$ cat src/rtl/step_monitor_pkg.sv
// ----------------------------------------------------------------------------
// step_monitor_pkg
// Shared constants for the step/dir monitor: register byte offsets, STATUS and
// CTRL bit positions, the default position width, and a helper that turns a
// byte offset into the 2-bit word select used by the APB decoder.
// ----------------------------------------------------------------------------
package step_monitor_pkg;

    localparam int POS_W_DEFAULT = 16;

    // Register byte offsets (only bits [3:2] are decoded).
    localparam logic [3:0] ADDR_POS1   = 4'h0;
    localparam logic [3:0] ADDR_POS2   = 4'h4;
    localparam logic [3:0] ADDR_STATUS = 4'h8;
    localparam logic [3:0] ADDR_CTRL   = 4'hC;

    // STATUS bits
    localparam int STAT_GLITCH1 = 0;
    localparam int STAT_GLITCH2 = 1;
    localparam int STAT_HI1     = 2;
    localparam int STAT_HI2     = 3;

    // CTRL bits
    localparam int CTRL_EN1    = 0;
    localparam int CTRL_EN2    = 1;
    localparam int CTRL_IRQ_EN = 2;

    function automatic logic [1:0] word_sel(input logic [3:0] offset);
        return offset[3:2];
    endfunction

endpackage

$ cat src/rtl/step_monitor_axis.sv
// ----------------------------------------------------------------------------
// step_axis_decoder
// Decodes one axis' step/dir pin pair into a signed position counter.
//   clk, rst        : clock, asynchronous active-high reset
//   step_i, dir_i   : asynchronous pin taps
//   en_i            : axis enable (0 holds the high-run counter at 0)
//   load_i          : load pos from load_val_i this cycle (wins over a step)
//   load_val_i      : value to load
//   pos_o           : position counter (two's complement, wraps)
//   step_hi_o       : synchronized step level
//   glitch_o        : one-cycle pulse when a too-short high pulse ends
// ----------------------------------------------------------------------------
module step_axis_decoder #(
    parameter int SYNC_STAGES = 2,
    parameter int MIN_PULSE   = 8,
    parameter int POS_W       = 16
) (
    input  logic             clk,
    input  logic             rst,
    input  logic             step_i,
    input  logic             dir_i,
    input  logic             en_i,
    input  logic             load_i,
    input  logic [POS_W-1:0] load_val_i,
    output logic [POS_W-1:0] pos_o,
    output logic             step_hi_o,
    output logic             glitch_o
);

    localparam logic [7:0] MIN_CNT = 8'(MIN_PULSE);

    logic [SYNC_STAGES-1:0] step_sync_q;
    logic [SYNC_STAGES-1:0] dir_sync_q;
    logic [7:0]             hcnt_q, hcnt_d;
    logic [POS_W-1:0]       pos_q, pos_d;
    logic                   step_s, dir_s;
    logic                   count_evt;
    logic                   glitch_evt;

    assign step_s = step_sync_q[SYNC_STAGES-1];
    assign dir_s  = dir_sync_q[SYNC_STAGES-1];

    // Synchronizers keep running even when the axis is disabled so that the
    // STATUS hi bit always reflects the pin.
    always_ff @(posedge clk or posedge rst) begin
        if (rst) begin
            step_sync_q <= '0;
            dir_sync_q  <= '0;
        end else begin
            step_sync_q <= {step_sync_q[SYNC_STAGES-2:0], step_i};
            dir_sync_q  <= {dir_sync_q[SYNC_STAGES-2:0], dir_i};
        end
    end

    // hcnt saturates at MIN_CNT, so the MIN_CNT-1 -> MIN_CNT transition
    // happens exactly once per high pulse no matter how long it lasts.
    always_comb begin
        hcnt_d     = hcnt_q;
        count_evt  = 1'b0;
        glitch_evt = 1'b0;
        if (!en_i) begin
            hcnt_d = '0;
        end else if (step_s) begin
            if (hcnt_q != MIN_CNT) begin
                hcnt_d = hcnt_q + 8'd1;
            end
            count_evt = (hcnt_q == MIN_CNT - 8'd1);
        end else begin
            hcnt_d     = '0;
            glitch_evt = (hcnt_q != 8'd0) && (hcnt_q != MIN_CNT);
        end
    end

    // A firmware load on the same edge as a count event discards the step.
    always_comb begin
        pos_d = pos_q;
        if (load_i) begin
            pos_d = load_val_i;
        end else if (count_evt) begin
            pos_d = dir_s ? pos_q + POS_W'(1) : pos_q - POS_W'(1);
        end
    end

    always_ff @(posedge clk or posedge rst) begin
        if (rst) begin
            hcnt_q <= '0;
            pos_q  <= '0;
        end else begin
            hcnt_q <= hcnt_d;
            pos_q  <= pos_d;
        end
    end

    assign pos_o     = pos_q;
    assign step_hi_o = step_s;
    assign glitch_o  = glitch_evt;

endmodule

$ cat src/rtl/step_monitor.sv
// ----------------------------------------------------------------------------
// step_monitor
// Two-axis step/dir monitor with an APB3 slave for firmware read-back.
//   PCLK, PRESET        : clock, asynchronous active-high reset
//   PSEL..PWDATA        : APB3 request (only PADDR[3:2] decoded)
//   PRDATA              : registered read data (loaded in the setup phase)
//   PREADY, PSLVERR     : constant 1 / 0 (zero wait states, no errors)
//   step1/dir1, step2/dir2 : asynchronous pin taps of the stepper drivers
//   irq                 : registered irq_en & (glitch1 | glitch2)
// Registers: POS1 (0x0), POS2 (0x4), STATUS (0x8), CTRL (0xC).
// ----------------------------------------------------------------------------
module step_monitor
    import step_monitor_pkg::*;
#(
    parameter int SYNC_STAGES = 2,
    parameter int MIN_PULSE   = 8,
    parameter int POS_W       = POS_W_DEFAULT
) (
    input  logic        PCLK,
    input  logic        PRESET,
    input  logic        PSEL,
    input  logic        PENABLE,
    input  logic        PWRITE,
    input  logic [31:0] PADDR,
    input  logic [31:0] PWDATA,
    output logic [31:0] PRDATA,
    output logic        PREADY,
    output logic        PSLVERR,
    input  logic        step1,
    input  logic        dir1,
    input  logic        step2,
    input  logic        dir2,
    output logic        irq
);

    logic             apb_wr;
    logic             apb_rd;
    logic [1:0]       reg_sel;
    logic [1:0]       axis_step;
    logic [1:0]       axis_dir;
    logic [1:0]       axis_hi;
    logic [1:0]       axis_glitch;
    logic [1:0]       pos_load;
    logic [POS_W-1:0] pos [2];

    logic [2:0]       ctrl_q, ctrl_d;
    logic [1:0]       glitch_q, glitch_d;
    logic             irq_q, irq_d;
    logic [31:0]      prdata_q, prdata_d;
    logic [31:0]      rdata_mux;

    assign apb_wr    = PSEL & PENABLE & PWRITE;
    assign apb_rd    = PSEL & ~PENABLE & ~PWRITE;
    assign reg_sel   = PADDR[3:2];
    assign axis_step = {step2, step1};
    assign axis_dir  = {dir2, dir1};

    genvar gi;
    generate
        for (gi = 0; gi < 2; gi++) begin : g_axis
            assign pos_load[gi] = apb_wr &&
                (reg_sel == word_sel((gi == 0) ? ADDR_POS1 : ADDR_POS2));

            step_axis_decoder #(
                .SYNC_STAGES (SYNC_STAGES),
                .MIN_PULSE   (MIN_PULSE),
                .POS_W       (POS_W)
            ) u_axis (
                .clk        (PCLK),
                .rst        (PRESET),
                .step_i     (axis_step[gi]),
                .dir_i      (axis_dir[gi]),
                .en_i       (ctrl_q[CTRL_EN1 + gi]),
                .load_i     (pos_load[gi]),
                .load_val_i (PWDATA[POS_W-1:0]),
                .pos_o      (pos[gi]),
                .step_hi_o  (axis_hi[gi]),
                .glitch_o   (axis_glitch[gi])
            );
        end
    endgenerate

    // Sticky flags: a new glitch in the same cycle as a W1C keeps the flag set.
    always_comb begin
        glitch_d = glitch_q;
        ctrl_d   = ctrl_q;
        if (apb_wr && reg_sel == word_sel(ADDR_STATUS)) begin
            glitch_d = glitch_q & ~PWDATA[STAT_GLITCH2:STAT_GLITCH1];
        end
        glitch_d = glitch_d | axis_glitch;
        if (apb_wr && reg_sel == word_sel(ADDR_CTRL)) begin
            ctrl_d = PWDATA[2:0];
        end
    end

    // irq follows the registered flags, so it lags a new flag by one cycle.
    assign irq_d = ctrl_q[CTRL_IRQ_EN] & (|glitch_q);

    always_comb begin
        rdata_mux = '0;
        case (reg_sel)
            word_sel(ADDR_POS1): rdata_mux = 32'(signed'(pos[0]));
            word_sel(ADDR_POS2): rdata_mux = 32'(signed'(pos[1]));
            word_sel(ADDR_STATUS): begin
                rdata_mux[STAT_GLITCH1] = glitch_q[0];
                rdata_mux[STAT_GLITCH2] = glitch_q[1];
                rdata_mux[STAT_HI1]     = axis_hi[0];
                rdata_mux[STAT_HI2]     = axis_hi[1];
            end
            default: rdata_mux[2:0] = ctrl_q;
        endcase
    end

    // PRDATA is captured in the setup phase and held through the access phase.
    assign prdata_d = apb_rd ? rdata_mux : prdata_q;

    always_ff @(posedge PCLK or posedge PRESET) begin
        if (PRESET) begin
            ctrl_q   <= '0;
            glitch_q <= '0;
            irq_q    <= 1'b0;
            prdata_q <= '0;
        end else begin
            ctrl_q   <= ctrl_d;
            glitch_q <= glitch_d;
            irq_q    <= irq_d;
            prdata_q <= prdata_d;
        end
    end

    assign PRDATA  = prdata_q;
    assign PREADY  = 1'b1;
    assign PSLVERR = 1'b0;
    assign irq     = irq_q;

    // Address and data bits outside the decoded fields are intentionally ignored.
    logic unused_bits;
    assign unused_bits = ^{PADDR[31:4], PADDR[1:0], PWDATA[31:POS_W]};

endmodule
$ cat config.mk
export PLATFORM = ihp-sg13g2
export DESIGN_NAME = step_monitor
export DESIGN_NICKNAME = d
export VERILOG_FILES = /design/src/rtl/step_monitor_pkg.sv /design/src/rtl/step_monitor_axis.sv /design/src/rtl/step_monitor.sv
export SDC_FILE = /design/constraint.sdc
export NUM_CORES = 1
export LEC_CHECK = 0
export BUFFER_PORTS_ARGS = -buffer_cell sg13g2_buf_2
export CORE_UTILIZATION = 50
export DETAILED_ROUTE_END_ITERATION = 16
export PLACE_DENSITY = 0.82
export SLEW_MARGIN = 20
export SYNTH_ARGS = -nofsm -noshare
export SYNTH_HDL_FRONTEND = slang
export SYNTH_SLANG_ARGS = --single-unit
$ cat constraint.sdc
create_clock -name PCLK -period 2.38 [get_ports PCLK]
set_clock_uncertainty 0.1 [all_clocks]
set_input_delay 0.714 -clock PCLK [delete_from_list [all_inputs] [get_ports PCLK]]
set_output_delay 0.714 -clock PCLK [all_outputs]
set_load 0.01 [all_outputs]
==> qor_table.md, run 1 <==
| Result | Value |
|---|---|
| Post-Synthesis Net Count | 588 |
| Post-CTS Setup Inserts | 0 |
| Final Setup Violations | 0 |
| Input/output buffers | 59 |
| Sequential element share of the synthesized area | 46.0% |
| GRT Resource Usage Total | 7.68% |
| Clock Sink Count | 78 |
| CTS tree | done |
| Tapcells inserted | 0 |
| Maximum fanout along the worst path | 8 |
| R2R Setup Slk | 0.82 ns |
| Post-route cell area | 0.00896 mm² |
| Area share of the leading cell type in the synthesized netlist | 46.0% |
| Cell taking the most area after synthesis | sg13g2_dfrbpq_1 |
| Relative area change from synthesis to final layout | 7.98% |
| IR drop worst, VDD | 4.89 mV |
| Tightest Pin Transition | 0.346 ns |
| DRT Metal2 WL | 8440 µm |
| Detail Route Antenna Nets | 0 |
| Critical Path End Type | output pin |
| Outcome | finished with violations |
| PostCTS Resize Cnt | 0 |
| Hold path startpoint | g_axis[1].u_axis.dir_sync_q[0] |
| Violated checks | fanout limit |
| Global-route wire length before repair | 23600 µm |
| Leading cell type in the layout, fill and taps excluded | sg13g2_dfrbpq_1 |
| Most used cells in the layout excluding fill and tap cells | sg13g2_dfrbpq_1, sg13g2_buf_2, sg13g2_buf_1, sg13g2_nor2_1 |
| Antenna violations before repair | 0 |
| Synth Warn # | 1 |
| CTS Root Cell | sg13g2_buf_4 |
| H-tree levels | 4 |
| Metal3 routed WL | 6160 µm |
| Detailed placer's ending HPWL | 11800 µm |
| Via count of the first global-routing pass | 3612 |
| Cell-by-cell trace of the critical path | buf_1, buf_2 |
| Worst Hold Endpoint | g_axis[1].u_axis.dir_sync_q[1] |
| P_leak | 491 nW |
| Dominant register cell in the synthesized netlist | sg13g2_dfrbpq_1 |
| Routed wirelength normalized by instance count | 26.4 µm |
| Die Span X | 164 µm |
| Die height | 164 µm |
| IO Pins | 108 |
| Power density over the cells | 377 mW/mm² |
| Remaining design rule violation count | 0 |
| Syn Area/Cell | 16.1 µm² |
| Data arrival at the endpoint of the critical path | 0.84 ns |
| Pins over their fanout limit | 1 |
| Placement Rows | 33 |
| Number of vias in the routed layout | 3741 |
| Largest buffer count on any clock path | 2 |
| Portion of the clock cycle consumed by the worst path in the final layout | 69.6% |
| Final hold violation count | 0 |
| Slowest stage delay, CP | 0.23 ns |
| Synth cell types | 35 |
| Cell area after placement | 0.00856 mm² |
| Fin nets | 646 |
| Critical-path cell with the highest stage delay | sg13g2_dfrbpq_1 |
| Count of state elements after synthesis | 78 |
| Headroom to the max-slew limit | 86.2% |
| Drt total wl | 15100 µm |
| Setup crit start kind | flip-flop |
| Mapped Cells | 515 |
| Path class of the lowest-slack min-delay path | reg -> reg |
| Pin count of the biggest net entering global routing | 17 |
| Area contributors post-synth | sg13g2_dfrbpq_1, sg13g2_o21ai_1, sg13g2_buf_1 |
| Final Util | 56.1% |
| Cell area after synthesis | 0.00830 mm² |
| Max-Cap Viols | 0 |
| Hold buffers post-CTS | 0 |
| Effective utilization at floorplan | 51.9% |
| CP required | 1.57 ns |
| Sum of overflow across all layers after global routing | 0 |
| Clock buffers created by TritonCTS | 17 |
| Category of the critical setup timing path | reg -> out |
| Area of the die | 0.0268 mm² |
| Instance count along the most critical hold path | 0 |
| Worst flop-to-flop path endpoint | g_axis[0].u_axis.pos_o[9] |
| Logic depth of the worst register-to-register path | 6 |
| Sum of negative setup slack | 0 ns |
| Number of search-and-repair iterations in the first detailed-routing pass | 4 |
| Fraction of layout cells with a size suffix above 1 | 15.0% |
| Clock slew at the register clock pins of the worst setup and hold paths | 0.03 ns |
| Core ar. | 0.0160 mm² |
| Via count normalized by instance count | 6.53 |
| Pins over their slew limit | 0 |
| Worst-skew pair later-pin latency | 0.33 ns |
| Metal4 WL post-DR | 529 µm |
| Period minus WS final | 1.66 ns |
| GPL Wtd Cong | 0.482 |
| Highest achievable clock rate | 0.604 GHz |
| Power Total | 3.38 mW |
| Reg2reg start | g_axis[0].u_axis.hcnt_q[4] |
| Setup repair after global routing missed its margin | false |
| Number of antenna cells inserted | 0 |
| Initial DRC Count | 256 |
## layer usage
layer,share of wire (%),global-route usage (%),up-vias
Metal1,-,-,1937
Metal2,56,20.7,1706
Metal3,41,11.0,98
Metal4,3.5,0.0853,0
Metal5,0,0,-
## kinds of logic (layout without fill, tap and decap cells)
family,count (synthesis),in the layout,share of synthesized area [%]
and+or+nand+nor,210,210,23.9
muxes,14,14,3.78
DFF,78,78,46.0
other,2,2,0.175
AOI/OAI and AO/OA,91,91,10.8
xor gates and xnor gates,38,38,6.65
buffers and inverters,82,140,8.63
## how the worst max path moves through the flow
| stage | endpoint | start | depth (start not counted) | slack (ns) |
|---|---|---|---|---|
| 2_1_floorplan | PRDATA[0] | PRESET | 1 | 0.004 |
| 3_3_place_gp | g_axis[0].u_axis.pos_o[0] | PWRITE | 8 | 0.47 |
| 3_5_place_dp | g_axis[1].u_axis.pos_o[4] | PWRITE | 7 | 0.42 |
| 4_1_cts | PRDATA[25] | PRDATA[30] | 2 | 0.71 |
| 5_1_grt | PRDATA[22] | PRDATA[30] | 2 | 0.64 |
| 6_report | PRDATA[25] | PRDATA[30] | 2 | 0.72 |
## power breakdown
part	internal [mW]	switching, mW
logic	0.215	0.232
registers	1.96	0.121
clock network	0.509	0.338
## through the flow
step,worst slack [ns],hold slack [ns],instances
global placement,0.468,0.0846,554
CTS,0.708,0.0908,573
floorplan,0.00358,0.0836,515
detailed placement,0.423,0.0845,554
finish,0.723,0.0931,573
global route,0.645,0.0980,573
## layout make-up
class                           instances  area, µm²
Clock inverter                          2       10.9
Inverter                               13       70.8
Fill cell                             862       7020
Sequential cell                        78       3820
Timing Repair Buffer                  108        905
Tie cell                                2       14.5
Clock buffer                           17        392
Multi-Input combinational cell        353       3750
## registers in the layout, indices dropped and copies added (netlist names)
register	count
irq	1
g_axis.u_axis.pos_o	32
g_axis.u_axis.hcnt_q	16
glitch_q	2
ctrl_q	3
g_axis.u_axis.dir_sync_q	4
g_axis.u_axis.step_sync_q	4
PRDATA	16
## synth_stat cells, drive strengths merged (5+ instances only)
| library cell | number |
|---|---|
| a21o | 12 |
| a21oi | 30 |
| a22oi | 16 |
| and2 | 22 |
| and3 | 5 |
| buf | 69 |
| dfrbpq | 78 |
| inv | 13 |
| mux2 | 11 |
| nand2 | 33 |
| nand3 | 21 |
| nand4 | 9 |
| nor2 | 40 |
| nor3 | 31 |
| nor4 | 13 |
| o21ai | 33 |
| or4 | 16 |
| xnor2 | 19 |
| xor2 | 19 |
## worst max-delay path: cells and delay by family, from the launching register on
kind | cells | cell delay, ns
DFF | 1 | 0.23
buffers and inverters | 2 | 0.28
Note: power is estimated with default switching activity, not from simulation.
==> inputs of run 2 (changes only) <==
--- a/config.mk
+++ b/config.mk
@@ -5,6 +5,7 @@
 export SDC_FILE = /design/constraint.sdc
 export NUM_CORES = 1
 export LEC_CHECK = 0
+export ABC_AREA = 1
 export BUFFER_PORTS_ARGS = -buffer_cell sg13g2_buf_2
 export CORE_UTILIZATION = 50
 export DETAILED_ROUTE_END_ITERATION = 16
==> constraint.sdc (replaced) <==
create_clock -name PCLK -period 1.4 [get_ports PCLK]
set_clock_uncertainty 0.1 [all_clocks]
set_input_delay 0.42 -clock PCLK [delete_from_list [all_inputs] [get_ports PCLK]]
set_output_delay 0.42 -clock PCLK [all_outputs]
set_load 0.01 [all_outputs]
==> run 2 against run 1 <==
The run ends with fanout limit, setup timing unresolved. Critical path depth grew 15. Critical endpoint is now g_axis[0].u_axis.pos_o[15]. Utilization grew 10 points. Synthesized cell count grew 8.9%. Setup slack lost 1.1 ns. Synthesized area shrank 1.6%. Highest routed layer is now Metal5.
==> qor_table.md, run 2 <==
| Result | Value | vs previous |
|---|---|---|
| Largest buffer count on any clock path | 2 | unchanged |
| Number of vias in the routed layout | 4725 | was 3741 |
| CTS Root Cell | sg13g2_buf_4 | unchanged |
| Outcome | finished with violations | unchanged |
| Power Total | 6.83 mW | was 3.38 mW |
| Pin count of the biggest net entering global routing | 17 | unchanged |
| Most used cells in the layout excluding fill and tap cells | sg13g2_buf_1, sg13g2_buf_2, sg13g2_dfrbpq_1, sg13g2_nand2_1, sg13g2_o21ai_1 | was sg13g2_dfrbpq_1, sg13g2_buf_2, sg13g2_buf_1, sg13g2_nor2_1 |
| Sum of overflow across all layers after global routing | 0 | unchanged |
| Worst Hold Endpoint | g_axis[0].u_axis.step_sync_q[0] | was g_axis[1].u_axis.dir_sync_q[1] |
| Count of state elements after synthesis | 78 | unchanged |
| Power density over the cells | 650 mW/mm² | was 377 mW/mm² |
| Worst flop-to-flop path endpoint | g_axis[0].u_axis.pos_o[15] | was g_axis[0].u_axis.pos_o[9] |
| Pins over their slew limit | 0 | unchanged |
| Leading cell type by number of instances after synthesis | sg13g2_dfrbpq_1 | unchanged |
| Portion of the clock cycle consumed by the worst path in the final layout | 126% |  |
| Syn Area/Cell | 14.6 µm² | was 16.1 µm² |
| Remaining design rule violation count | 0 | unchanged |
| CP required | 1.53 ns | was 1.57 ns |
| Final hold violation count | 0 | unchanged |
| Final Util | 66.3% | was 56.1% |
| Worst-skew pair later-pin latency | 0.34 ns | was 0.33 ns |
| Clock Sink Count | 78 | unchanged |
| Synth Warn # | 1 | unchanged |
| Placement Rows | 33 | unchanged |
| CTS tree | done | unchanged |
| GPL Wtd Cong | 0.519 | was 0.482 |
| GRT Resource Usage Total | 9.70% | was 7.68% |
| Area of the die | 0.0265 mm² | was 0.0268 mm² |
| FILL cells | 779 | was 862 |
| Commonest cells in the synthesized netlist | sg13g2_dfrbpq_1, sg13g2_nand2_1, sg13g2_o21ai_1 | was sg13g2_dfrbpq_1, sg13g2_buf_1, sg13g2_nor2_1 |
| Core ar. | 0.0159 mm² | was 0.0160 mm² |
| Clock slew at the register clock pins of the worst setup and hold paths | 0.03 ns | about the same |
| Fin worst setup slack | -0.368 ns | was 0.723 ns |
| Logic depth of the worst register-to-register path | 17 | was 6 |
| Headroom to the max-slew limit | 91.0% | was 86.2% |
| Maximum fanout along the worst path | 5 | was 8 |
| Place WS | -0.227 ns | was 0.423 ns |
| Drt total wl | 18500 µm | was 15100 µm |
| Critical Path End Type | flip-flop | was output pin |
| Finished Layout Cells | 786 | was 573 |
| Setup crit start kind | flip-flop | unchanged |
| Number of search-and-repair iterations in the first detailed-routing pass | 5 | was 4 |
| Post-Synthesis Net Count | 634 | was 588 |
| Final Setup Violations | 16 | was 0 |
| Die height | 163 µm | was 164 µm |
| Detailed placer's ending HPWL | 13700 µm | was 11800 µm |
| Tightest Pin Transition | 0.225 ns | was 0.346 ns |
| Reg2reg start | g_axis[0].u_axis.dir_sync_q[1] | was g_axis[0].u_axis.hcnt_q[4] |
| Violated checks | fanout limit, setup timing | was fanout limit |
| Pins over their fanout limit | 1 | unchanged |
| Antenna violations before repair | 0 | unchanged |
| Highest achievable clock rate | 0.566 GHz |  |
| Sequential element share of the synthesized area | 46.8% | was 46.0% |
| Number of antenna cells inserted | 0 | unchanged |
| Relative area change from synthesis to final layout | 28.7% | was 7.98% |
| P_leak | 407 nW | was 491 nW |
| Max-Cap Viols | 0 | unchanged |
| Die Span X | 163 µm | was 164 µm |
| IO Pins | 108 | unchanged |
| Sum of negative setup slack | -4.04 ns | was 0 ns |
| Instance count along the most critical hold path | 1 | was 0 |
| Via count of the first global-routing pass | 4599 | was 3612 |
| Leading cell type in the layout, fill and taps excluded | sg13g2_buf_1 | was sg13g2_dfrbpq_1 |
| Period minus WS final | 1.77 ns |  |
| Fin nets | 847 | was 646 |
| R2R Setup Slk | -0.37 ns | was 0.82 ns |
| Routed wirelength normalized by instance count | 23.5 µm | was 26.4 µm |
| Number of placed instances with taps included | 711 | was 554 |
| Fraction of layout cells with a size suffix above 1 | 23.5% | was 15.0% |
| Initial DRC Count | 341 | was 256 |
| Path class of the lowest-slack min-delay path | in -> reg | was reg -> reg |
| Tapcells inserted | 0 | unchanged |
| Detail Route Antenna Nets | 0 | unchanged |
| IR drop worst, VDD | 18.8 mV | was 4.89 mV |
| Synth cell types | 30 | was 35 |
| Hold path startpoint | step1 | was g_axis[1].u_axis.dir_sync_q[0] |
| Setup repair after global routing missed its margin | true | was false |
| Input/output buffers | 59 | unchanged |
| H-tree levels | 4 | unchanged |
| Data arrival at the endpoint of the critical path | 1.89 ns | was 0.84 ns |
| Category of the critical setup timing path | reg -> reg | was reg -> out |
| Area contributors post-synth | sg13g2_dfrbpq_1, sg13g2_o21ai_1, sg13g2_nand2_1 | was sg13g2_dfrbpq_1, sg13g2_o21ai_1, sg13g2_buf_1 |
| Clock buffers created by TritonCTS | 17 | unchanged |
| Hold buffers post-CTS | 0 | unchanged |
| Cell area after synthesis | 0.00817 mm² | was 0.00830 mm² |
| Area share of the leading cell type in the synthesized netlist | 46.8% | was 46.0% |
| Critical path origin | g_axis[0].u_axis.dir_sync_q[1] | was PRDATA[30] |
| Max reg flops | 32 | unchanged |
| Via count normalized by instance count | 6.01 | was 6.53 |
| Cell taking the most area after synthesis | sg13g2_dfrbpq_1 | unchanged |
| Mapped Cells | 561 | was 515 |
| Effective utilization at floorplan | 51.5% | was 51.9% |
| Dominant register cell in the synthesized netlist | sg13g2_dfrbpq_1 | unchanged |
| Global-route wire length before repair | 29400 µm | was 23600 µm |
## run 2: cell count changes in the layout (fill, tap and decap cells not counted), moves of 22 or more
cell,before,now
sg13g2_and2_1,22,0
sg13g2_buf_1,44,145
sg13g2_a22oi_1,16,44
sg13g2_nand2_1,33,65
sg13g2_buf_2,63,89
sg13g2_inv_1,15,50
sg13g2_o21ai_1,33,62
sg13g2_nand2_2,0,31
## run 2: layout make-up
cell class	count	area, µm²	area share (%)
Clock buffer	29	479	4.55
Clock inverter	2	10.9	0.104
Inverter	56	334	3.17
Multi-Input combinational cell	381	3740	35.6
Sequential cell	78	3830	36.4
Tie cell	2	14.5	0.138
Timing Repair Buffer	238	2100	20.0
## run 2: how the worst max path moves through the flow
stage	end	cells past startpoint
floorplan	g_axis[0].u_axis.pos_o[15]	19
global placement	g_axis[0].u_axis.pos_o[15]	19
detailed placement	g_axis[1].u_axis.pos_o[15]	16
global route	g_axis[0].u_axis.pos_o[15]	17
finish	g_axis[0].u_axis.pos_o[15]	17
CTS	g_axis[1].u_axis.pos_o[15]	20
## run 2: kinds of logic after synthesis
group,count (synthesis),share of synthesized area (%)
DFF,78,46.8
AOI/OAI and AO/OA,133,16.2
and+or+nand+nor,212,21.9
buffers and inverters,100,8.57
other,2,0.178
xor gates and xnor gates,36,6.40
## run 2: worst max-delay path, cell delays in order, from the launching register on
cell	delay, ns
sg13g2_dfrbpq_2	0.21
sg13g2_buf_8	0.09
sg13g2_xnor2_1	0.10
sg13g2_nand3_1	0.14
sg13g2_buf_1	0.11
sg13g2_nand2_2	0.05
sg13g2_nand2_2	0.05
sg13g2_nand2_2	0.04
sg13g2_nand2_2	0.06
sg13g2_nand2_2	0.05
sg13g2_nand4_1	0.13
sg13g2_nand2_2	0.07
sg13g2_nand3_1	0.12
sg13g2_nand2_2	0.06
sg13g2_nand3_1	0.09
sg13g2_nand3b_1	0.08
sg13g2_nand3_1	0.09
sg13g2_nand2_2	0.04
## run 2: what timing repair did
item,CTS,global route
pin swaps,14,29
setup endpoints to repair,13,47
setup buffers,57,17
gates resized for setup,14,41
## run 2: per-stage QoR
stage	instance area (µm²)	hold WS [ns]
after CTS	10400	0.0479
after floorplan	8200	0.0836
after global routing	10500	0.0158
final	10500	0.0629
after detailed placement	9460	0.0852
after global placement	9460	0.0859
## run 2: power breakdown
part / total (mW) / internal, mW / switching [mW]
clock: 1.59 / 0.962 / 0.626
combinational: 1.60 / 0.767 / 0.836
sequential: 3.64 / 3.44 / 0.205
## run 2: metal layers
layer   part of all wire [%]  global-route usage (%)  wire (µm)  vias up
Metal5                  0.14                       0         26        -
Metal4                   8.9                   0.882       1650        4
Metal3                    41                    13.8       7510      238
Metal2                    50                    25.6       9300     2124
Metal1                     -                       -          -     2359
